The PDK used here is ASAP7 with modified .lib files: the timing, capacitance and power values were changed, while the .lef, .gds and wire RC files are unchanged. All results below are for the modified .lib, and differ from what the original PDK gives.

**config.mk**
```make
export PLATFORM = asap7
export DESIGN_NAME = fetch_sequencer
export DESIGN_NICKNAME = d
export VERILOG_FILES = /design/src/rtl/fetch_sequencer_pkg.sv /design/src/rtl/fetch_sequencer_next_address_mux.sv /design/src/rtl/fetch_sequencer.sv
export SDC_FILE = /design/constraint.sdc
export NUM_CORES = 1
export LEC_CHECK = 0
export BC_NLDM_LIB_FILES = /design/modified/asap7sc7p5t_AO_RVT_FF_nldm_211120.lib /design/modified/asap7sc7p5t_INVBUF_RVT_FF_nldm_220122.lib /design/modified/asap7sc7p5t_OA_RVT_FF_nldm_211120.lib /design/modified/asap7sc7p5t_SIMPLE_RVT_FF_nldm_211120.lib /design/modified/asap7sc7p5t_SEQ_RVT_FF_nldm_220123.lib
export BUFFER_PORTS_ARGS = -buffer_cell BUFx2_ASAP7_75t_R
export CORE_AREA = 0.5 0.5 7 7.2
export CORNER = BC
export CTS_CLUSTER_DIAMETER = 10
export DETAILED_ROUTE_END_ITERATION = 8
export DIE_AREA = 0 0 7.5 7.7
export PLACE_DENSITY_LB_ADDON = 0.25
export SLEW_MARGIN = 10
export SYNTH_ARGS = -nofsm -noshare
export SYNTH_HDL_FRONTEND = slang
export SYNTH_SLANG_ARGS = --single-unit
```
**constraint.sdc**
```tcl
# times in ps, capacitances in fF
create_clock -name clock -period 470 [get_ports clock]
set_clock_uncertainty 20 [all_clocks]
set_input_delay 70.5 -clock clock [delete_from_list [all_inputs] [get_ports clock]]
set_output_delay 70.5 -clock clock [all_outputs]
set_load 5 [all_outputs]
```
**src/rtl/fetch_sequencer_pkg.sv**
```systemverilog
// Shared CPU definitions for the fetch sequencer: FSM state encoding and
// default address constants (reset vector, interrupt vector, step size).
package fetch_sequencer_pkg;

  typedef enum logic [1:0] {
    BOOT   = 2'd0,
    FETCH  = 2'd1,
    DECODE = 2'd2
  } fetch_state_t;

  localparam int unsigned DEFAULT_SIZE         = 16;
  localparam int unsigned DEFAULT_INCREMENT    = 2;
  localparam logic [15:0] DEFAULT_RESET_VECTOR = 16'h0000;
  localparam logic [15:0] DEFAULT_IRQ_VECTOR   = 16'h0010;

endpackage

```
**src/rtl/fetch_sequencer_next_address_mux.sv**
```systemverilog
// Combinational priority select of the next PC when leaving DECODE:
// interrupt vector, exception return, branch target, sequential step.
// Also produces the return address that an interrupt entry would save.
module next_address_mux
  import fetch_sequencer_pkg::*;
#(
  parameter int unsigned     SIZE       = DEFAULT_SIZE,
  parameter int unsigned     INCREMENT  = DEFAULT_INCREMENT,
  parameter logic [SIZE-1:0] IRQ_VECTOR = SIZE'(DEFAULT_IRQ_VECTOR)
) (
  input  logic [SIZE-1:0] pc_address,
  input  logic [SIZE-1:0] branch_target,
  input  logic [SIZE-1:0] epc,
  input  logic            branch_taken,
  input  logic            irq_take,
  input  logic            eret_take,
  output logic [SIZE-1:0] next_address,
  output logic [SIZE-1:0] epc_candidate
);

  logic [SIZE-1:0] seq_address_s;

  // Sequential step wraps silently at the top of the address space.
  assign seq_address_s = pc_address + SIZE'(INCREMENT);

  // Priority: interrupt, then return, then branch, then fall-through.
  always_comb begin
    epc_candidate = branch_taken ? branch_target : seq_address_s;
    if (irq_take) begin
      next_address = IRQ_VECTOR;
    end else if (eret_take) begin
      next_address = epc;
    end else if (branch_taken) begin
      next_address = branch_target;
    end else begin
      next_address = seq_address_s;
    end
  end

endmodule

```
**src/rtl/fetch_sequencer.sv**
```systemverilog
// Fetch sequencer: drives PC hold/load and next address, sequences
// BOOT -> FETCH -> DECODE, and owns the one-deep interrupt state.
// Interrupt support (epc, ie, irqAck) is built only when the macro
// FETCH_SEQ_IRQ_EN is defined; otherwise irq/eret are ignored.
module fetch_sequencer
  import fetch_sequencer_pkg::*;
#(
  parameter int unsigned     SIZE         = DEFAULT_SIZE,
  parameter int unsigned     INCREMENT    = DEFAULT_INCREMENT,
  parameter logic [SIZE-1:0] RESET_VECTOR = SIZE'(DEFAULT_RESET_VECTOR),
  parameter logic [SIZE-1:0] IRQ_VECTOR   = SIZE'(DEFAULT_IRQ_VECTOR)
) (
  input  logic            clock,
  input  logic            reset,
  input  logic [SIZE-1:0] pcAddress,
  output logic [SIZE-1:0] nextAddress,
  output logic            pcHold,
  output logic            memReq,
  input  logic            memReady,
  output logic            instrValid,
  input  logic            stall,
  input  logic            branchTaken,
  input  logic [SIZE-1:0] branchTarget,
  input  logic            irq,
  input  logic            eret,
  output logic            irqAck,
  output logic [SIZE-1:0] epc
);

  fetch_state_t    state_r;
  logic [SIZE-1:0] mux_next_s;
  logic [SIZE-1:0] epc_candidate_s;
  logic [SIZE-1:0] epc_value_s;
  logic            irq_take_s;
  logic            eret_take_s;

`ifdef FETCH_SEQ_IRQ_EN
  logic [SIZE-1:0] epc_r;
  logic            ie_r;

  assign irq_take_s  = irq & ie_r;
  assign eret_take_s = eret;
  assign epc_value_s = epc_r;
  assign epc         = epc_r;
`else
  // Interrupts compiled out: requests are masked and epc reads as zero.
  assign irq_take_s  = irq & 1'b0;
  assign eret_take_s = eret & 1'b0;
  assign epc_value_s = {SIZE{1'b0}};
  assign epc         = epc_candidate_s & {SIZE{1'b0}};
`endif

  next_address_mux #(
    .SIZE       (SIZE),
    .INCREMENT  (INCREMENT),
    .IRQ_VECTOR (IRQ_VECTOR)
  ) u_next_address_mux (
    .pc_address    (pcAddress),
    .branch_target (branchTarget),
    .epc           (epc_value_s),
    .branch_taken  (branchTaken),
    .irq_take      (irq_take_s),
    .eret_take     (eret_take_s),
    .next_address  (mux_next_s),
    .epc_candidate (epc_candidate_s)
  );

  // FSM state plus epc/ie, which only change on the edge leaving DECODE.
  always_ff @(posedge clock or negedge reset) begin
    if (!reset) begin
      state_r <= BOOT;
`ifdef FETCH_SEQ_IRQ_EN
      epc_r   <= {SIZE{1'b0}};
      ie_r    <= 1'b1;
`endif
    end else begin
      case (state_r)
        BOOT: begin
          state_r <= FETCH;
        end
        FETCH: begin
          if (memReady) begin
            state_r <= DECODE;
          end
        end
        DECODE: begin
          if (!stall) begin
            state_r <= FETCH;
`ifdef FETCH_SEQ_IRQ_EN
            if (irq_take_s) begin
              epc_r <= epc_candidate_s;
              ie_r  <= 1'b0;
            end else if (eret_take_s) begin
              ie_r  <= 1'b1;
            end
`endif
          end
        end
        default: begin
          state_r <= BOOT;
        end
      endcase
    end
  end

  // Per-state outputs; an illegal encoding behaves like BOOT while recovering.
  always_comb begin
    nextAddress = pcAddress;
    pcHold      = 1'b1;
    memReq      = 1'b0;
    instrValid  = 1'b0;
    irqAck      = 1'b0;
    case (state_r)
      BOOT: begin
        nextAddress = RESET_VECTOR;
        pcHold      = 1'b0;
      end
      FETCH: begin
        memReq = 1'b1;
        pcHold = 1'b1;
      end
      DECODE: begin
        instrValid = 1'b1;
        if (stall) begin
          pcHold = 1'b1;
        end else begin
          pcHold      = 1'b0;
          nextAddress = mux_next_s;
          irqAck      = irq_take_s;
        end
      end
      default: begin
        nextAddress = RESET_VECTOR;
        pcHold      = 1'b0;
      end
    endcase
  end

endmodule

```
**asap7_excerpts/config.mk**
```make
# From asap7/config.mk (excerpt)
# A value set with ?= is a default, which the design's own settings replace.
export DONT_USE_CELLS          = *x1p*_ASAP7* *xp*_ASAP7*
export DONT_USE_CELLS          += SDF* ICG*
export MIN_ROUTING_LAYER       ?= M2
export MIN_CLK_ROUTING_LAYER   ?= M4
export MAX_ROUTING_LAYER       ?= M7
```
**asap7_excerpts/tech.lef**
```lef
# From asap7/lef/asap7_tech_1x_201209.lef (excerpt)
LAYER M1
  TYPE ROUTING ;
  DIRECTION VERTICAL ;
  PITCH 0.036 ;
  WIDTH 0.018 ;
END M1
LAYER M2
  TYPE ROUTING ;
  DIRECTION HORIZONTAL ;
  WIDTH 0.018 ;
  PITCH 0.045 0.036 ;
END M2
LAYER M3
  TYPE ROUTING ;
  DIRECTION VERTICAL ;
  PITCH 0.036 ;
  WIDTH 0.018 ;
END M3
LAYER M4
  TYPE ROUTING ;
  DIRECTION HORIZONTAL ;
  PITCH 0.048 ;
  WIDTH 0.024 ;
END M4
LAYER M5
  TYPE ROUTING ;
  DIRECTION VERTICAL ;
  PITCH 0.048 ;
  WIDTH 0.024 ;
END M5
LAYER M6
  TYPE ROUTING ;
  DIRECTION HORIZONTAL ;
  PITCH 0.064 ;
  WIDTH 0.032 ;
END M6
LAYER M7
  TYPE ROUTING ;
  DIRECTION VERTICAL ;
  PITCH 0.064 ;
  WIDTH 0.032 ;
  TYPE ROUTING ;
  DIRECTION VERTICAL ;
END M7
# From asap7/lef/asap7sc7p5t_28_R_1x_220121a.lef (excerpt)
SITE asap7sc7p5t
  CLASS CORE ;
  SIZE 0.054 BY 0.270 ;
END asap7sc7p5t
```
**asap7_excerpts/setRC.tcl**
```tcl
# From asap7/setRC.tcl (excerpt)
# kohm/um and fF/um, for estimates until the routed wires are extracted.
set_layer_rc -layer M2 -resistance 4.62311E-02 -capacitance 1.84542E-01
set_layer_rc -layer M3 -resistance 3.63251E-02 -capacitance 1.53955E-01
set_layer_rc -layer M4 -resistance 2.03083E-02 -capacitance 1.89434E-01
set_layer_rc -layer M5 -resistance 1.93005E-02 -capacitance 1.71593E-01
set_layer_rc -layer M6 -resistance 1.18619E-02 -capacitance 1.76146E-01
set_layer_rc -layer M7 -resistance 1.25311E-02 -capacitance 1.47030E-01
set_wire_rc -signal -resistance 3.23151E-02 -capacitance 1.73323E-01
set_wire_rc -clock -resistance 5.13971E-02 -capacitance 1.44549E-01
```
**asap7_excerpts/modified/cells.lib**
```liberty
/* Modified .lib (not the original ASAP7 values) */
/* An excerpt, not the whole library; the values are the modified ones that the flow read. It holds,
   for a selection of cell families, the type with the most instances after synthesis of run 1. Some
   cells of the worst setup path after synthesis of run 1 are included. Delay tables are given for
   some arcs of that path, cut to the rows and columns near its slews and loads. Of an arc's
   conditions, only those that set its delay on the path are kept. The other tables are samples, cut
   to their first index points. All files have the units and conditions of the first. Everything
   else is left out. */
/* /design/modified/asap7sc7p5t_AO_RVT_FF_nldm_211120.lib (modified) */
library (asap7sc7p5t_AO_RVT_FF_nldm_211120) {
  delay_model : table_lookup;
  capacitive_load_unit (1,ff);
  leakage_power_unit : "1pW";
  time_unit : "1ps";
  voltage_unit : "1V";
  nom_voltage : 0.77;
  lu_table_template (delay_template_7x7_x1) {
    variable_1 : input_net_transition;
    variable_2 : total_output_net_capacitance;
  }
  power_lut_template (power_template_7x7_x1) {
    variable_1 : input_transition_time;
    variable_2 : total_output_net_capacitance;
  }
  cell (AO21x1_ASAP7_75t_R) {
    area : 0.08748;
    leakage_power () {
      value : 35.2665;
    }
    pin (Y) {
      direction : output;
      function : "(A1 * A2) + (B)";
      internal_power () {
        related_pin : "B";
        when : "(!A1 * !A2)";
        rise_power (power_template_7x7_x1) {
          index_1 ("5, 10, 20");
          index_2 ("0.72, 1.44");
          values ( \
            "0.124563, 0.130423", \
            "0.118582, 0.123404", \
            "0.11508, 0.119451" \
          );
        }
      }
    }
    pin (A1) {
      direction : input;
      capacitance : 0.582808;
    }
    pin (A2) {
      direction : input;
      capacitance : 0.596123;
    }
    pin (B) {
      direction : input;
      capacitance : 0.596395;
    }
  }
  cell (AO221x2_ASAP7_75t_R) {
    area : 0.16038;
    pin (Y) {
      direction : output;
      function : "(A1 * A2) + (B1 * B2) + (C)";
      timing () {
        related_pin : "C";
        timing_sense : positive_unate;
        timing_type : combinational;
        when : "(A1 * !A2 * B1 * !B2)";
        cell_fall (delay_template_7x7_x1) {
          index_1 ("5, 10, 20");
          index_2 ("1.44, 2.88, 5.76");
          values ( \
            "26.8867, 29.9862, 34.9559", \
            "28.0756, 31.1726, 36.1544", \
            "30.4453, 33.5429, 38.5278" \
          );
        }
      }
    }
    pin (A1) {
      direction : input;
      capacitance : 0.492507;
    }
    pin (A2) {
      direction : input;
      capacitance : 0.460063;
    }
    pin (B1) {
      direction : input;
      capacitance : 0.536391;
    }
    pin (B2) {
      direction : input;
      capacitance : 0.504903;
    }
    pin (C) {
      direction : input;
      capacitance : 0.501958;
    }
  }
}
/* /design/modified/asap7sc7p5t_INVBUF_RVT_FF_nldm_220122.lib (modified) */
library (asap7sc7p5t_INVBUF_RVT_FF_nldm_211120) {
  lu_table_template (delay_template_7x7_x1) {
    variable_1 : input_net_transition;
    variable_2 : total_output_net_capacitance;
  }
  power_lut_template (power_template_7x7_x1) {
    variable_1 : input_transition_time;
    variable_2 : total_output_net_capacitance;
  }
  cell (BUFx2_ASAP7_75t_R) {
    area : 0.0729;
    leakage_power () {
      value : 50.4476;
    }
    pin (Y) {
      direction : output;
      function : "A";
      timing () {
        related_pin : "A";
        timing_sense : positive_unate;
        timing_type : combinational;
        cell_rise (delay_template_7x7_x1) {
          index_1 ("5, 10, 20");
          index_2 ("1.44, 2.88, 5.76");
          values ( \
            "11.4214, 13.4798, 17.1297", \
            "12.7938, 14.8469, 18.4991", \
            "15.2259, 17.2662, 20.9091" \
          );
        }
      }
      internal_power () {
        related_pin : "A";
        rise_power (power_template_7x7_x1) {
          index_1 ("5, 10");
          index_2 ("1.44, 2.88, 5.76");
          values ( \
            "0.265862, 0.277995, 0.290872", \
            "0.257904, 0.268469, 0.280728" \
          );
        }
      }
    }
    pin (A) {
      direction : input;
      capacitance : 0.669369;
    }
  }
  cell (INVx1_ASAP7_75t_R) {
    area : 0.04374;
    leakage_power () {
      value : 15.0035;
    }
    pin (Y) {
      direction : output;
      function : "!A";
    }
    pin (A) {
      direction : input;
      capacitance : 0.704227;
    }
  }
  cell (INVx3_ASAP7_75t_R) {
    area : 0.0729;
    pin (Y) {
      direction : output;
      function : "!A";
      timing () {
        related_pin : "A";
        timing_sense : negative_unate;
        timing_type : combinational;
        cell_fall (delay_template_7x7_x1) {
          index_1 ("10, 20, 40");
          index_2 ("1.44, 2.88, 5.76");
          values ( \
            "3.95538, 5.24358, 7.28914", \
            "4.90754, 6.67199, 9.37121", \
            "6.08909, 8.40505, 12.0389" \
          );
        }
      }
    }
    pin (A) {
      direction : input;
      capacitance : 2.01823;
    }
  }
}
/* /design/modified/asap7sc7p5t_OA_RVT_FF_nldm_211120.lib (modified) */
library (asap7sc7p5t_OA_RVT_FF_nldm_211120) {
  lu_table_template (delay_template_7x7_x1) {
    variable_1 : input_net_transition;
    variable_2 : total_output_net_capacitance;
  }
  cell (OA211x2_ASAP7_75t_R) {
    area : 0.11664;
    pin (Y) {
      direction : output;
      function : "(A1 * B * C) + (A2 * B * C)";
      timing () {
        related_pin : "A2";
        timing_sense : positive_unate;
        timing_type : combinational;
        cell_fall (delay_template_7x7_x1) {
          index_1 ("5, 10");
          index_2 ("1.44, 2.88, 5.76");
          values ( \
            "24.2655, 27.3144, 32.2692", \
            "25.6777, 28.7145, 33.6759" \
          );
        }
      }
    }
    pin (A1) {
      direction : input;
      capacitance : 0.459991;
    }
    pin (A2) {
      direction : input;
      capacitance : 0.484856;
    }
    pin (B) {
      direction : input;
      capacitance : 0.371464;
    }
    pin (C) {
      direction : input;
      capacitance : 0.380172;
    }
  }
  cell (OA21x2_ASAP7_75t_R) {
    area : 0.10206;
    leakage_power () {
      value : 66.3001;
    }
    pin (Y) {
      direction : output;
      function : "(A1 * B) + (A2 * B)";
    }
    pin (A1) {
      direction : input;
      capacitance : 0.525603;
    }
    pin (A2) {
      direction : input;
      capacitance : 0.551216;
    }
    pin (B) {
      direction : input;
      capacitance : 0.540873;
    }
  }
}
/* /design/modified/asap7sc7p5t_SIMPLE_RVT_FF_nldm_211120.lib (modified) */
library (asap7sc7p5t_SIMPLE_RVT_FF_nldm_250407) {
  lu_table_template (delay_template_7x7) {
    variable_1 : input_net_transition;
    variable_2 : total_output_net_capacitance;
  }
  cell (AND3x1_ASAP7_75t_R) {
    area : 0.08748;
    cell_leakage_power : 30.9515;
    leakage_power () {
      value : 30.9515;
    }
    pin (Y) {
      direction : output;
      function : "(A * B * C)";
    }
    pin (A) {
      direction : input;
      capacitance : 0.783986;
    }
    pin (B) {
      direction : input;
      capacitance : 0.734936;
    }
    pin (C) {
      direction : input;
      capacitance : 0.7745;
    }
  }
  cell (AND4x2_ASAP7_75t_R) {
    area : 0.11664;
    pin (Y) {
      direction : output;
      function : "(A * B * C * D)";
      timing () {
        related_pin : "C";
        timing_sense : positive_unate;
        timing_type : combinational;
        cell_rise (delay_template_7x7) {
          index_1 ("10, 20, 40");
          index_2 ("5.76, 11.52, 23.04");
          values ( \
            "26.5196, 33.2543, 45.2983", \
            "27.6015, 34.3372, 46.3825", \
            "29.6203, 36.3818, 48.4597" \
          );
        }
      }
    }
    pin (A) {
      direction : input;
      capacitance : 0.788218;
    }
    pin (B) {
      direction : input;
      capacitance : 0.73637;
    }
    pin (C) {
      direction : input;
      capacitance : 0.73364;
    }
    pin (D) {
      direction : input;
      capacitance : 0.754918;
    }
  }
  cell (NAND2x1_ASAP7_75t_R) {
    area : 0.08748;
    cell_leakage_power : 35.7812;
    leakage_power () {
      value : 35.7812;
    }
    pin (Y) {
      direction : output;
      function : "(!A) + (!B)";
      timing () {
        related_pin : "A";
        timing_sense : negative_unate;
        timing_type : combinational;
        cell_rise (delay_template_7x7) {
          index_1 ("5, 10");
          index_2 ("0.72, 1.44, 2.88");
          values ( \
            "7.36719, 9.26934, 12.9668", \
            "8.92428, 10.8378, 14.5605" \
          );
        }
      }
    }
    pin (A) {
      direction : input;
      capacitance : 1.28399;
    }
    pin (B) {
      direction : input;
      capacitance : 1.28585;
    }
  }
  cell (NOR2x1_ASAP7_75t_R) {
    area : 0.08748;
    cell_leakage_power : 35.3221;
    leakage_power () {
      value : 35.3221;
    }
    pin (Y) {
      direction : output;
      function : "(!A * !B)";
      timing () {
        related_pin : "A";
        timing_sense : negative_unate;
        timing_type : combinational;
        cell_rise (delay_template_7x7) {
          index_1 ("5, 10");
          index_2 ("0.72, 1.44");
          values ( \
            "4.53052, 5.7919", \
            "5.3443, 6.64594" \
          );
        }
      }
    }
    pin (A) {
      direction : input;
      capacitance : 1.25286;
    }
    pin (B) {
      direction : input;
      capacitance : 1.26982;
    }
  }
  cell (OR2x2_ASAP7_75t_R) {
    area : 0.08748;
    cell_leakage_power : 39.5156;
    leakage_power () {
      value : 39.5156;
    }
    pin (Y) {
      direction : output;
      function : "(A) + (B)";
      timing () {
        related_pin : "A";
        timing_sense : positive_unate;
        timing_type : combinational;
        cell_rise (delay_template_7x7) {
          index_1 ("5, 10, 20");
          index_2 ("1.44, 2.88, 5.76");
          values ( \
            "8.99873, 10.4826, 13.0984", \
            "9.98197, 11.462, 14.0826", \
            "11.8351, 13.3151, 15.9288" \
          );
        }
      }
    }
    pin (A) {
      direction : input;
      capacitance : 0.631531;
    }
    pin (B) {
      direction : input;
      capacitance : 0.629246;
    }
  }
  cell (TIEHIx1_ASAP7_75t_R) {
    area : 0.04374;
    cell_leakage_power : 0.657283;
    leakage_power () {
      value : 0.657283;
    }
    pin (H) {
      direction : output;
      function : "1";
    }
  }
  cell (XNOR2x2_ASAP7_75t_R) {
    area : 0.16038;
    cell_leakage_power : 61.746;
    leakage_power () {
      value : 61.746;
    }
    pin (Y) {
      direction : output;
      function : "(A * B) + (!A * !B)";
      timing () {
        related_pin : "A";
        timing_sense : non_unate;
        timing_type : combinational;
        cell_rise (delay_template_7x7) {
          index_1 ("5, 10");
          index_2 ("1.44, 2.88, 5.76");
          values ( \
            "15.7588, 17.4821, 20.5759", \
            "16.6369, 18.3643, 21.455" \
          );
        }
      }
    }
    pin (A) {
      direction : input;
      capacitance : 1.16882;
    }
    pin (B) {
      direction : input;
      capacitance : 1.09549;
    }
  }
}
/* /design/modified/asap7sc7p5t_SEQ_RVT_FF_nldm_220123.lib (modified) */
library (asap7sc7p5t_SEQ_RVT_FF_nldm_220123) {
  lu_table_template (delay_template_7x7) {
    variable_1 : input_net_transition;
    variable_2 : total_output_net_capacitance;
  }
  power_lut_template (passive_power_template_7x1) {
    variable_1 : input_transition_time;
  }
  cell (DFFASRHQNx1_ASAP7_75t_R) {
    area : 0.37908;
    leakage_power () {
      value : 152.537;
    }
    pin (QN) {
      direction : output;
      function : "IQN";
      timing () {
        related_pin : "CLK";
        timing_sense : non_unate;
        timing_type : rising_edge;
        cell_rise (delay_template_7x7) {
          index_1 ("5, 10, 20");
          index_2 ("0.72, 1.44, 2.88");
          values ( \
            "42.8549, 46.9519, 53.7143", \
            "44.6124, 48.7212, 55.4867", \
            "47.7535, 51.8627, 58.6277" \
          );
        }
      }
    }
    pin (CLK) {
      direction : input;
      capacitance : 0.618877;
      internal_power () {
        when : "(!D * !RESETN * !SETN * !QN)";
        rise_power (passive_power_template_7x1) {
          index_1 ("5, 10");
          values ( \
            "0.297705, 0.293397" \
          );
        }
      }
    }
    pin (D) {
      direction : input;
      capacitance : 0.766818;
    }
    pin (RESETN) {
      direction : input;
      capacitance : 0.987578;
    }
    pin (SETN) {
      direction : input;
      capacitance : 1.43229;
    }
    ff (IQN,IQNN) {
      clear : "!SETN";
      clocked_on : "CLK";
      next_state : "!D";
      preset : "!RESETN";
    }
  }
}
```
The following results are with the modified .lib, not the original.
# After elaboration in Yosys (flattened, before gate mapping)
# Cells that the tools add are included.
# W data, S select, Z words.
[classes] add_sub_neg=1 multipliers=0 n_div=0 n_lt_le_gt_ge=0 n_eq_ne=4 shift=0 n_mux=10 n_bitwise=0 n_reduce_logical=2
[op_table] op="$mux W16" count=2
[op_table] op="$pmux W16 S2" count=1
[op_table] op="$add A16 B2 Y16 const B" count=1
[op_table] op="$pmux W2 S3" count=1
[op_table] op="$mux W2" count=2
[op_table] op="$ne A2 B2 Y1 const B" count=2
[op_table] op="$mux W1" count=3
[op_table] op="$eq A2 B1 Y1 const B" count=1
[op_table] op="$eq A2 B2 Y1 const B" count=1
[op_table] op="$logic_not A2 Y1" count=1
[op_table] op="$pmux W1 S2" count=1
[op_table] op="$reduce_and A2 Y1" count=1
[totals] regBits=2 latchBits=0 ramBits=0 rom_bits=0 inputBits=39 out_inout_bits=36 word_cells=18 mem_count=0

# Depth between registers and ports, before layout
# Gate-level depths: netlist of run 1.
[logic_depth] ltp_word=4 depth_mapped=7 ltp_nobuf=6

# By module
# A second synthesis of run 1 with hierarchy kept.
[hier_totals] hier_cells=225 hier_area_um2=23.138
[by_module_without_submodules] mod="next_address_mux" n_inst=1 cells_each=141 area_per_inst_um2=14.609 seq_area_each_um2=0.000
[by_module_without_submodules] mod="fetch_sequencer" n_inst=1 cells_each=84 area_per_inst_um2=8.529 seq_area_each_um2=0.758

# Least setup slack after synthesis of run 1
# Ideal clock, no wire load.
[synth_timing] path_kind="input to output" start="in pcAddress[3]" end="out nextAddress[10]" t_arrival_ps=179.6 required_time_ps=379.5 slack_ps=199.9 cell_stages=5 n_path_buf=0 cell_sequence="AND3x2 -> AND4x2 -> INVx3 -> OA211x2 -> AO221x2"
[synth_between] elab_chain_len=4
[synth_lines] element="from (decl)" line_no="fetch_sequencer.sv:15" text="input logic [SIZE-1:0] pcAddress,"
[synth_lines] element="$add A16 B2 Y16" line_no="fetch_sequencer_next_address_mux.sv:24" text="assign seq_address_s = pc_address + SIZE'(INCREMENT);"
[synth_lines] element="$mux W16" line_no="fetch_sequencer_next_address_mux.sv:33" text="end else if (branch_taken) begin"
[synth_lines] element="$mux W16" line_no="fetch_sequencer.sv:124" text="if (stall) begin"
[synth_lines] element="$pmux W16 S2" line_no="fetch_sequencer.sv:113" text="case (state_r)"
[synth_lines] element="to (decl)" line_no="fetch_sequencer.sv:16" text="output logic [SIZE-1:0] nextAddress,"
# Every way passes these cells.

# Worst setup path in the final report of run 1
[layout_timing] start="in branchTaken" end="out nextAddress[10]"
[layout_between] elab_chain_len=3
[layout_lines] element="from (decl)" line_no="fetch_sequencer.sv:22" text="input logic branchTaken,"
[layout_lines] element="$mux W16" line_no="fetch_sequencer_next_address_mux.sv:33"
[layout_lines] element="$mux W16" line_no="fetch_sequencer.sv:124"
[layout_lines] element="$pmux W16 S2" line_no="fetch_sequencer.sv:113"
# Every way passes these cells.

# Use of the excerpt's cells after synthesis of run 1
[synth_cells_by_type] lib_cell="BUFx2" count=20 total_area_um2=1.458
[synth_cells_by_type] lib_cell="AO21x1" count=18 total_area_um2=1.575
[synth_cells_by_type] lib_cell="INVx1" count=13 total_area_um2=0.569
[synth_cells_by_type] lib_cell="AND3x1" count=6 total_area_um2=0.525
[synth_cells_by_type] lib_cell="NAND2x1" count=6 total_area_um2=0.525
[synth_cells_by_type] lib_cell="NOR2x1" count=6 total_area_um2=0.525
[synth_cells_by_type] lib_cell="OA21x2" count=5 total_area_um2=0.510
[synth_cells_by_type] lib_cell="DFFASRHQNx1" count=2 total_area_um2=0.758
[synth_cells_by_type] lib_cell="AND4x2" count=2 total_area_um2=0.233
[synth_cells_by_type] lib_cell="OR2x2" count=2 total_area_um2=0.175
[synth_cells_by_type] lib_cell="AO221x2" count=1 total_area_um2=0.160
[synth_cells_by_type] lib_cell="XNOR2x2" count=1 total_area_um2=0.160
[synth_cells_by_type] lib_cell="OA211x2" count=1 total_area_um2=0.117
[synth_cells_by_type] lib_cell="INVx3" count=1 total_area_um2=0.073
[synth_cells_by_type] lib_cell="TIEHIx1" count=1 total_area_um2=0.044
[synth_cells_by_type] lib_cell="other types (15)" count=43 total_area_um2=4.797
[synth_cells_by_type] lib_cell="all cells" count=128 total_area_um2=12.203

# Slew, load and delay along the worst setup path after synthesis of run 1
# Ideal clock, no wire load.
[synth_path_start] path_kind="input to output" port_arrival_ps=70.5
[synth_arcs] lib_cell="AND3x2" arc="C to Y" edges="rise to rise" input_transition_ps=0.0 fanout=6 load_cap_fF=3.61 cell_delay_ps=18.2
[synth_arcs] lib_cell="AND4x2" arc="C to Y" edges="rise to rise" input_transition_ps=12.6 fanout=6 load_cap_fF=6.32 cell_delay_ps=27.5
[synth_arcs] lib_cell="INVx3" arc="A to Y" edges="rise to fall" input_transition_ps=20.1 fanout=4 load_cap_fF=2.19 cell_delay_ps=5.8
[synth_arcs] lib_cell="OA211x2" arc="A2 to Y" edges="fall to fall" input_transition_ps=6.8 fanout=1 load_cap_fF=0.50 cell_delay_ps=22.8
[synth_arcs] lib_cell="AO221x2" arc="C to Y" edges="fall to fall" input_transition_ps=9.7 fanout=1 load_cap_fF=5.00 cell_delay_ps=34.8
[synth_capture] t_arrival_ps=179.6 required_time_ps=379.5 slack_ps=199.9

The following results are with the modified .lib, not the original.
==> flow_summary.toml, run 1 <==
[route]
final_antenna_net_count = 0
routed-via-count = 1405
drt_first_iter_violations = 31
dr.pass1.iters = 2
wl_per_cell_um = 1.51
routed_wl_um = 346
viasPerCell = 6.14
drc_errors = 0

[synth]
syn-mean-instance-area_um2 = 0.0953
ys.flop_type = "DFFASRHQNx1"
async_reset_ff_share_pct = 100
yosysUniqueCellTypes = 30
yosysSeqAreaShare_pct = 6.21
synth-seq-cells = 2
syn_inst = 128
synth_area_um2 = 12.2
yosys_warnings = 1

[final_layout]
regMostFlops = "state_r"
largest_registers = "state_r: 2 flops"
multi_input_area_um2 = 8.91
areaGrowthSynthToFinish_pct = 38.4
largest_reg_flops = 2
regArea_um2 = 0.758
final_nets = 222
diodes = 0
nFillCells = 257
drive_gt1_share_pct = 44.8
instances_no_fill = 229

[clock_network]
path_clk_slew_ps = 5
ctsLongestPathBuffers = 2
root_buffer = "BUFx2"
cts_sinks = 2
hold_buffers = 0
numCtsBuffers = 3
h-tree-depth = 1
cts_tree = "done"
cts_setup_buffers = 0
clk_latency_ps = 22
ctsResizeCount = 0

[pwr]
vdd_drop_max_mv = 1.13
p_per_area_nw_per_um2 = 12000
p_leak_nw = 4.50

[global_route]
overflow = 0
grt_first_pass_wirelength_um = 564
grt_usage_pct = 7.45
grt_pass1_vias = 1429
grt_max_degree = 23

[timing]
slew_headroom_pct = 81.6
fin_crit_sh_pct = 69.0
rsz0062_at_grt = "no"
timing.setup.tns_ps = 0
worstMarginPinSlew_ps = 58.9
drv_slew = 0
clock.fmax_ghz = 3.08
setup_violations = 0
finalHoldViolations = 0
period_needed_ps = 324

[floorplan]
start_util_pct = 29.3
die_h_um = 7.70
fp.dieW_um = 7.50
boundaryPins = 75
core_um2 = 41.6
core.rowCount = 24
die_area_um2 = 57.8

[placed_design]
place_hpwl_um = 272
gp_congestion = 0.502
dp_cells = 226
port_buffers = 55

[run]
drv_cap = 0

[worst_hold_path]
hp-class = "in2async"

[worst_setup_path]
start_kind = "input port"
arrival_ps = 234
crit_path_end_kind = "output port"
critPathRequiredTime_ps = 380
critPathKind = "in2out"
worstPathMaxFanout = 22

[status]
status = "complete, no violations"
## final timing paths
| kind | depth (start not counted) | from | endpoint | slack [ps] |
|---|---|---|---|---|
| max | 6 | branchTaken | nextAddress[10] | 146 |
| min | 1 | reset | state_r[1] | 17 |
| max reg2reg | 3 | state_r[1] | state_r[1] | 322 |
| min reg2reg | 2 | state_r[1] | state_r[0] | 36 |
| max in group asynchronous | 1 | reset | state_r[0] | 401 |
| min in group clock | 2 | memReady | state_r[0] | 34 |
## worst max-delay path: stages
cell     delay (ps)
BUFx2            31
INVx1            28
AND2x2           26
OA211x2          31
AO221x2          27
BUFx2            17
## cell usage in the layout, fill, tap and decap left out, drive strengths merged
cell / n
OR2: 2
AO32: 14
XNOR2: 1
AOI21: 1
BUF: 58
AO221: 2
OA21: 5
OA211: 1
TIEHI: 2
NAND2: 6
AO21: 18
DFFASRHQN: 2
AND2: 5
TIELO: 17
OAI21: 3
NOR2: 6
AND4: 4
INV: 16
AND3: 9
OAI22: 1
AO22: 5
AND5: 3
## power by group
group | leakage, nW | switching (mW) | internal (mW)
Combinational | 4.24 | 0.100 | 0.0767
Sequential | 0.186 | 0.00261 | 0.00934
Clock | 0.0757 | 0.00410 | 0.00986
## metrics by stage
stage	setup slack (ps)	hold WS, ps	power (mW)	util, %	cell area, µm²
floorplan	200	30.9	0.150	-	12.9
global placement	147	34.9	0.188	40.0	16.7
detailed placement	146	36.4	0.189	40.0	16.7
CTS	146	16.7	0.204	40.5	16.9
global route	140	16.2	0.210	40.5	16.9
finish	146	16.8	0.203	40.5	16.9
## cells by family after synthesis
group	synth area share, %
buffers and inverters	20.1
other	0.717
AND/OR/NAND/NOR	27.4
AO/OA/AOI/OAI	44.3
XOR/XNOR	1.31
flip-flops	6.21
## area by class of cell
class / count / share of cell area, %
inverter: 16 / 4.49
timing repair buffer: 55 / 23.7
tap: 48 / 8.29
clock buffer: 3 / 1.30
tie: 19 / 4.92
multi-input combinational: 86 / 52.8
sequential: 2 / 4.49
## layer usage
layer	wire length [µm]	global-route usage [%]
M2	132	15.4
M3	157	14.5
M4	28	2.16
M5	28	4.20
M6	0	0
M7	0	0
## synthesized netlist by cell type, types with 2 or more instances
cell type    count  area share, %
AND3x2           3            2.5
NAND2x1          6            4.3
AND2x2           4            2.9
OAI21x1          3            2.9
INVx2            2           0.96
BUFx2           20             12
AND4x1           2            1.7
DFFASRHQNx1      2            6.2
AO22x1           5            5.4
AO21x1          18             13
OA21x2           5            4.2
AND5x1           3            2.9
OR2x2            2            1.4
AO32x1          14             13
NOR2x1           6            4.3
INVx1           13            4.7
AND3x1           6            4.3
AND4x2           2            1.9
Power figures use the tool's default switching activity.
==> run 2: changes to the inputs <==
- clock period: 470 -> 333 ps (I/O delays scaled with it)
The following results are with the modified .lib, not the original.
==> run 2 against run 1 <==
  * Clock power is 39% higher
  * Core utilization is 0.18 points higher
  * Critical endpoint unchanged
  * Final cell count increased by 0.44%
  * Critical path type unchanged
  * Highest routed layer unchanged
==> flow_summary.toml, run 2 (synthesis gave the netlist of run 1 again) <==
[route]
routed_wl_um = 349
drt_first_iter_violations = 50
final_antenna_net_count = 0
routed-via-count = 1444
wl_per_cell_um = 1.52
viasPerCell = 6.28
dr.pass1.iters = 3
drc_errors = 0

[placed_design]
place_hpwl_um = 272
placed_area_um2 = 16.7
pre_cts_slack_ps = 51.2
port_buffers = 55
gp_congestion = 0.501
dp_cells = 226

[worst_setup_path]
rrSetupSlack_ps = 184
reg2regPathDepth = 3
r2r-end = "state_r[1]"
critPathMostFrequentCell = "BUFx2"
arrival_ps = 214
crit_slowest_cell = "OA211x2"
worstReg2RegStart = "state_r[1]"
start_kind = "input port"
cpPeakStageDelay_ps = 32
worstPathMaxFanout = 22
crit_path_cell_trace = "BUFx2 -> INVx1 -> AND2x2 -> OA211x2 -> AO221x2 -> BUFx2"
critPathKind = "in2out"
crit_path_end_kind = "output port"
critPathRequiredTime_ps = 263

[timing]
layout_setup_ws_ps = 49.2
worstMarginPinSlew_ps = 61.6
finalHoldViolations = 0
rsz0062_at_grt = "no"
period_needed_ps = 284
slew_headroom_pct = 80.7
setup_violations = 0
drv_slew = 0
timing.setup.tns_ps = 0
whs_ps = 6.65
clock.fmax_ghz = 3.52
fin_crit_sh_pct = 85.2

[pwr]
clock_power_share_pct = 6.8
p_leak_nw = 4.52
swShare_pct = 52.6
power_switching_mw = 0.151
seqPwrFrac_pct = 5.9
vdd_drop_max_mv = 2.19
p_int_mw = 0.136
fin_total_pwr_mw = 0.286
p_per_area_nw_per_um2 = 16900
p_comb_share_pct = 87.3

[run]
drv_cap = 0

[clock_network]
cts_tree = "done"
h-tree-depth = 1
root_buffer = "BUFx2"
ctsLongestPathBuffers = 2
numCtsBuffers = 3
clk_latency_ps = 22
path_clk_slew_ps = 5
cts_sinks = 2

[final_layout]
instances_no_fill = 230
largest_registers = "state_r: 2 flops"
regArea_um2 = 0.758
largest_reg_flops = 2
final_common_cell = "BUFx2"
final_cell_mix = "BUFx2, AO21x1, TIELOx1"
stdcell_area_um2 = 17.0
diodes = 0
nFillCells = 261
areaGrowthSynthToFinish_pct = 39.0
fin_util_pct = 40.7
regMostFlops = "state_r"
multi_input_area_um2 = 8.91
final_nets = 223
drive_gt1_share_pct = 45.1

[global_route]
grt_max_degree = 23
grt_pass1_vias = 1361
grt_first_pass_wirelength_um = 560
grt_usage_pct = 7.43
overflow = 0

[status]
status = "complete, no violations"

[floorplan]
die_area_um2 = 57.8
fp.dieW_um = 7.50
die_h_um = 7.70
core_um2 = 41.6
core.rowCount = 24
start_util_pct = 29.3
boundaryPins = 75

[worst_hold_path]
hp-class = "in2async"
run 2: cell count changes in the layout (fill, tap and decap cells not counted):
cell	change
BUFx2	+1
run 2: power groups by stage:
stage	logic (mW)	clock network [mW]	registers (mW)
finish	0.250	0.0195	0.0170
detailed placement	0.250	0	0.0171
CTS	0.251	0.0197	0.0170
global route	0.258	0.0205	0.0172
floorplan	0.196	0	0.0165
global placement	0.249	0	0.0168
run 2: how the worst max path moves through the flow:
| stage | startpoint | endpoint | slack (ps) |
|---|---|---|---|
| 6_report | branchTaken | nextAddress[10] | 49 |
| 5_1_grt | branchTaken | nextAddress[10] | 43 |
| 3_3_place_gp | branchTaken | nextAddress[10] | 52 |
| 3_5_place_dp | branchTaken | nextAddress[10] | 51 |
| 4_1_cts | branchTaken | nextAddress[10] | 51 |
| 2_1_floorplan | state_r[0] | nextAddress[6] | 97 |
run 2: area by class of cell:
class	instances	area share [%]
tie cells	19	4.90
inverters	16	4.47
flip-flops and latches	2	4.47
clock buffers	3	1.29
repair buffers	56	24.1
well taps	48	8.25
multi-input cells	86	52.5
run 2: layer usage:
layer / part of all wire [%] / track usage (%) / vias to the layer above / wire length [µm]
M1: - / - / 548 / -
M2: 38 / 15.3 / 747 / 131
M3: 46 / 14.4 / 112 / 159
M4: 9.5 / 3.09 / 37 / 33
M5: 6.9 / 3.26 / 0 / 24
M6: 0 / 0 / 0 / 0
M7: 0 / 0 / - / 0
run 2: worst max-delay path, delay by kind of cell:
family | cells | cell delay [ps]
buffers and inverters | 3 | 75
AOI/OAI and AO/OA | 2 | 58
and+or+nand+nor | 1 | 26
run 2: repair_timing:
item	4_1_cts	5_1_grt
hold endpoints to repair	2	0
hold buffers	1	0
gates resized for setup	0	0
setup buffers	0	0
endpoints found under the setup margin	0	0
==> run 3: changes to the inputs <==
- ABC_AREA: not set -> 1
- CORE_AREA: 0.5 0.5 7 7.2 -> 0.5 0.5 8.2 8.4
- DIE_AREA: 0 0 7.5 7.7 -> 0 0 8.7 8.9
The following results are with the modified .lib, not the original.
==> run 3 against run 2 <==
  * Clock-buffer cell count did not move
  * Sequential power rose by 9%
  * Via count rose by 2.0%
  * Worst hold slack improved by 0.34 ps
  * Clock power fell by 2%
  * Fmax rose by 12%
  * Area after synthesis rose by 42%
  * Non-clock buffer count did not move
  * Total power rose by 6.8%
  * Sequential share of layout area fell by 0.97 points
  * Flip-flop and latch count did not move
  * First-iteration DRC count fell by 82%
==> flow_summary.toml, run 3 <==
[route]
routed_wl_um = 345
drt_first_iter_violations = 9
wl_m2_um = 138
route.m4.wl_um = 26
viasPerCell = 5.38
dr.pass1.iters = 2
wl_per_cell_um = 1.26
routed-wl-m3_um = 161
routed-via-count = 1473
drc_errors = 0
final_antenna_net_count = 0

[pwr]
fin_total_pwr_mw = 0.306
vdd_drop_max_mv = 1.64
p_per_area_nw_per_um2 = 14100
p_leak_nw = 6.18

[global_route]
grt_usage_pct = 5.66
grt_first_pass_wirelength_um = 579
grt_pass1_vias = 1486
grt_max_degree = 20
overflow = 0

[synth]
synth_area_leaders = "OAI21x1, NOR3x1, NAND2x1, BUFx2, NOR2x1"
synth_area_leader_cell = "OAI21x1"
synth_xor_area_share_pct = 1.85
yosysUniqueCellTypes = 34
syn-mean-instance-area_um2 = 0.105
syn_inst = 164
synthSimpleGateAreaFrac_pct = 42.7
synthAdderAreaFrac_pct = 0
yosys_warnings = 1
synth_comb_area_leader = "simple AND/OR/NAND/NOR gates"
synth-seq-cells = 2
synth_common_cells = "OAI21x1, INVx1, BUFx2, NAND2x1, NOR2x1"
yosysSeqAreaShare_pct = 4.38
synth_compound_area_share_pct = 30.8
synth_top_area_share_pct = 15.5
synth.most_common_cell = "OAI21x1"
ys.flop_type = "DFFASRHQNx1"
async_reset_ff_share_pct = 100
synth_area_um2 = 17.3

[timing]
setup_violations = 0
clock.fmax_ghz = 3.94
worstMarginPinSlew_ps = 67.1
layout_setup_ws_ps = 79.0
slew_headroom_pct = 79.0
drv_slew = 0
finalHoldViolations = 0
period_needed_ps = 254
timing.setup.tns_ps = 0
fin_crit_sh_pct = 76.3
rsz0062_at_grt = "no"

[clock_network]
ctsLongestPathBuffers = 2
cts_tree = "done"
cts_setup_buffers = 0
numCtsBuffers = 3
h-tree-depth = 1
cts_sinks = 2
clk_latency_ps = 21
path_clk_slew_ps = 5
root_buffer = "BUFx2"

[final_layout]
largest_registers = "state_r: 2 flops"
nFillCells = 367
diodes = 0
final_common_cell = "BUFx2"
largest_reg_flops = 2
regMostFlops = "state_r"
stdcell_area_um2 = 21.7
drive_gt1_share_pct = 39.8
areaGrowthSynthToFinish_pct = 25.2
final_nets = 257
final_cell_mix = "BUFx2, OAI21x1, INVx1"
fin_util_pct = 36.3

[worst_setup_path]
crit_slowest_cell = "AO22x1"
critPathMostFrequentCell = "BUFx2"
crit_path_cell_trace = "BUFx2 -> INVx2 -> AO22x1 -> OAI22x1 -> BUFx2"
critPathKind = "in2out"
crit_path_end_kind = "output port"
cpPeakStageDelay_ps = 33
critPathRequiredTime_ps = 263
worstPathMaxFanout = 19
arrival_ps = 184
start_kind = "input port"

[floorplan]
boundaryPins = 75
die_area_um2 = 77.4
fp.dieW_um = 8.70
die_h_um = 8.90
core.rowCount = 29
start_util_pct = 29.0
core_um2 = 59.6

[placed_design]
placed_area_um2 = 21.4
pre_cts_slack_ps = 80.2
port_buffers = 55
place_hpwl_um = 289
gp_congestion = 0.517

[run]
drv_cap = 0

[worst_hold_path]
hp-class = "in2async"

[status]
status = "complete, no violations"
## run 3: path summary, 6_finish.rpt
path | from | slack (ps) | depth (start not counted) | end
setup / recovery | branchTaken | 79 | 5 | nextAddress[2]
hold / removal | reset | 7 | 2 | state_r[1]
setup reg to reg | state_r[0] | 195 | 3 | state_r[0]
hold reg to reg | state_r[0] | 43 | 1 | state_r[0]
max in group asynchronous | reset | 274 | 2 | state_r[0]
min in group clock | memReady | 22 | 2 | state_r[1]
## run 3: area by class of cell
class	count	area [µm²]	share of cell area [%]
multi-input combinational	114	13.0	60.2
timing repair buffer	56	4.08	18.9
tap	58	1.69	7.81
inverter	22	1.04	4.78
tie	19	0.831	3.84
sequential	2	0.758	3.50
clock buffer	3	0.219	1.01
## run 3: power by group
| part | internal [mW] | switching [mW] |
|---|---|---|
| clock | 0.0139 | 0.00524 |
| sequential | 0.0139 | 0.00467 |
| combinational | 0.0927 | 0.176 |
| total | 0.120 | 0.186 |
## run 3: critical path: cells and delay by family
kind,cells,cell delay (ps)
AOI/OAI and AO/OA,2,43
buffers and inverters,3,82
## run 3: routing by layer
| metal | share of wire [%] | global-route usage (%) | up-vias |
|---|---|---|---|
| M7 | 0 | 0 | - |
| M5 | 5.2 | 2.04 | 0 |
| M6 | 0 | 0 | 0 |
| M1 | - | - | 611 |
| M3 | 47 | 11.5 | 86 |
| M4 | 7.5 | 1.91 | 37 |
| M2 | 40 | 11.9 | 739 |
## run 3: cell families (layout without fill, tap and decap cells)
family | count (synthesis) | count (layout)
AO/OA/AOI/OAI | 45 | 45
flip-flops | 2 | 2
XOR/XNOR | 2 | 2
buffers and inverters | 46 | 81
other | 2 | 19
AND/OR/NAND/NOR | 67 | 67
## run 3: what timing repair did
| action | in CTS | in global routing |
|---|---|---|
| resized for setup | 0 | 0 |
| endpoints found under the setup margin | 0 | 0 |
| hold buffers | 1 | 0 |
| endpoints found under the hold margin | 2 | 0 |
## run 3: per-stage QoR
stage / cells / hold slack (ps)
floorplan: 181 / 10.3
global placement: 270 / 19.6
detailed placement: 270 / 19.6
CTS: 274 / 6.86
global route: 274 / 5.43
finish: 274 / 7.00
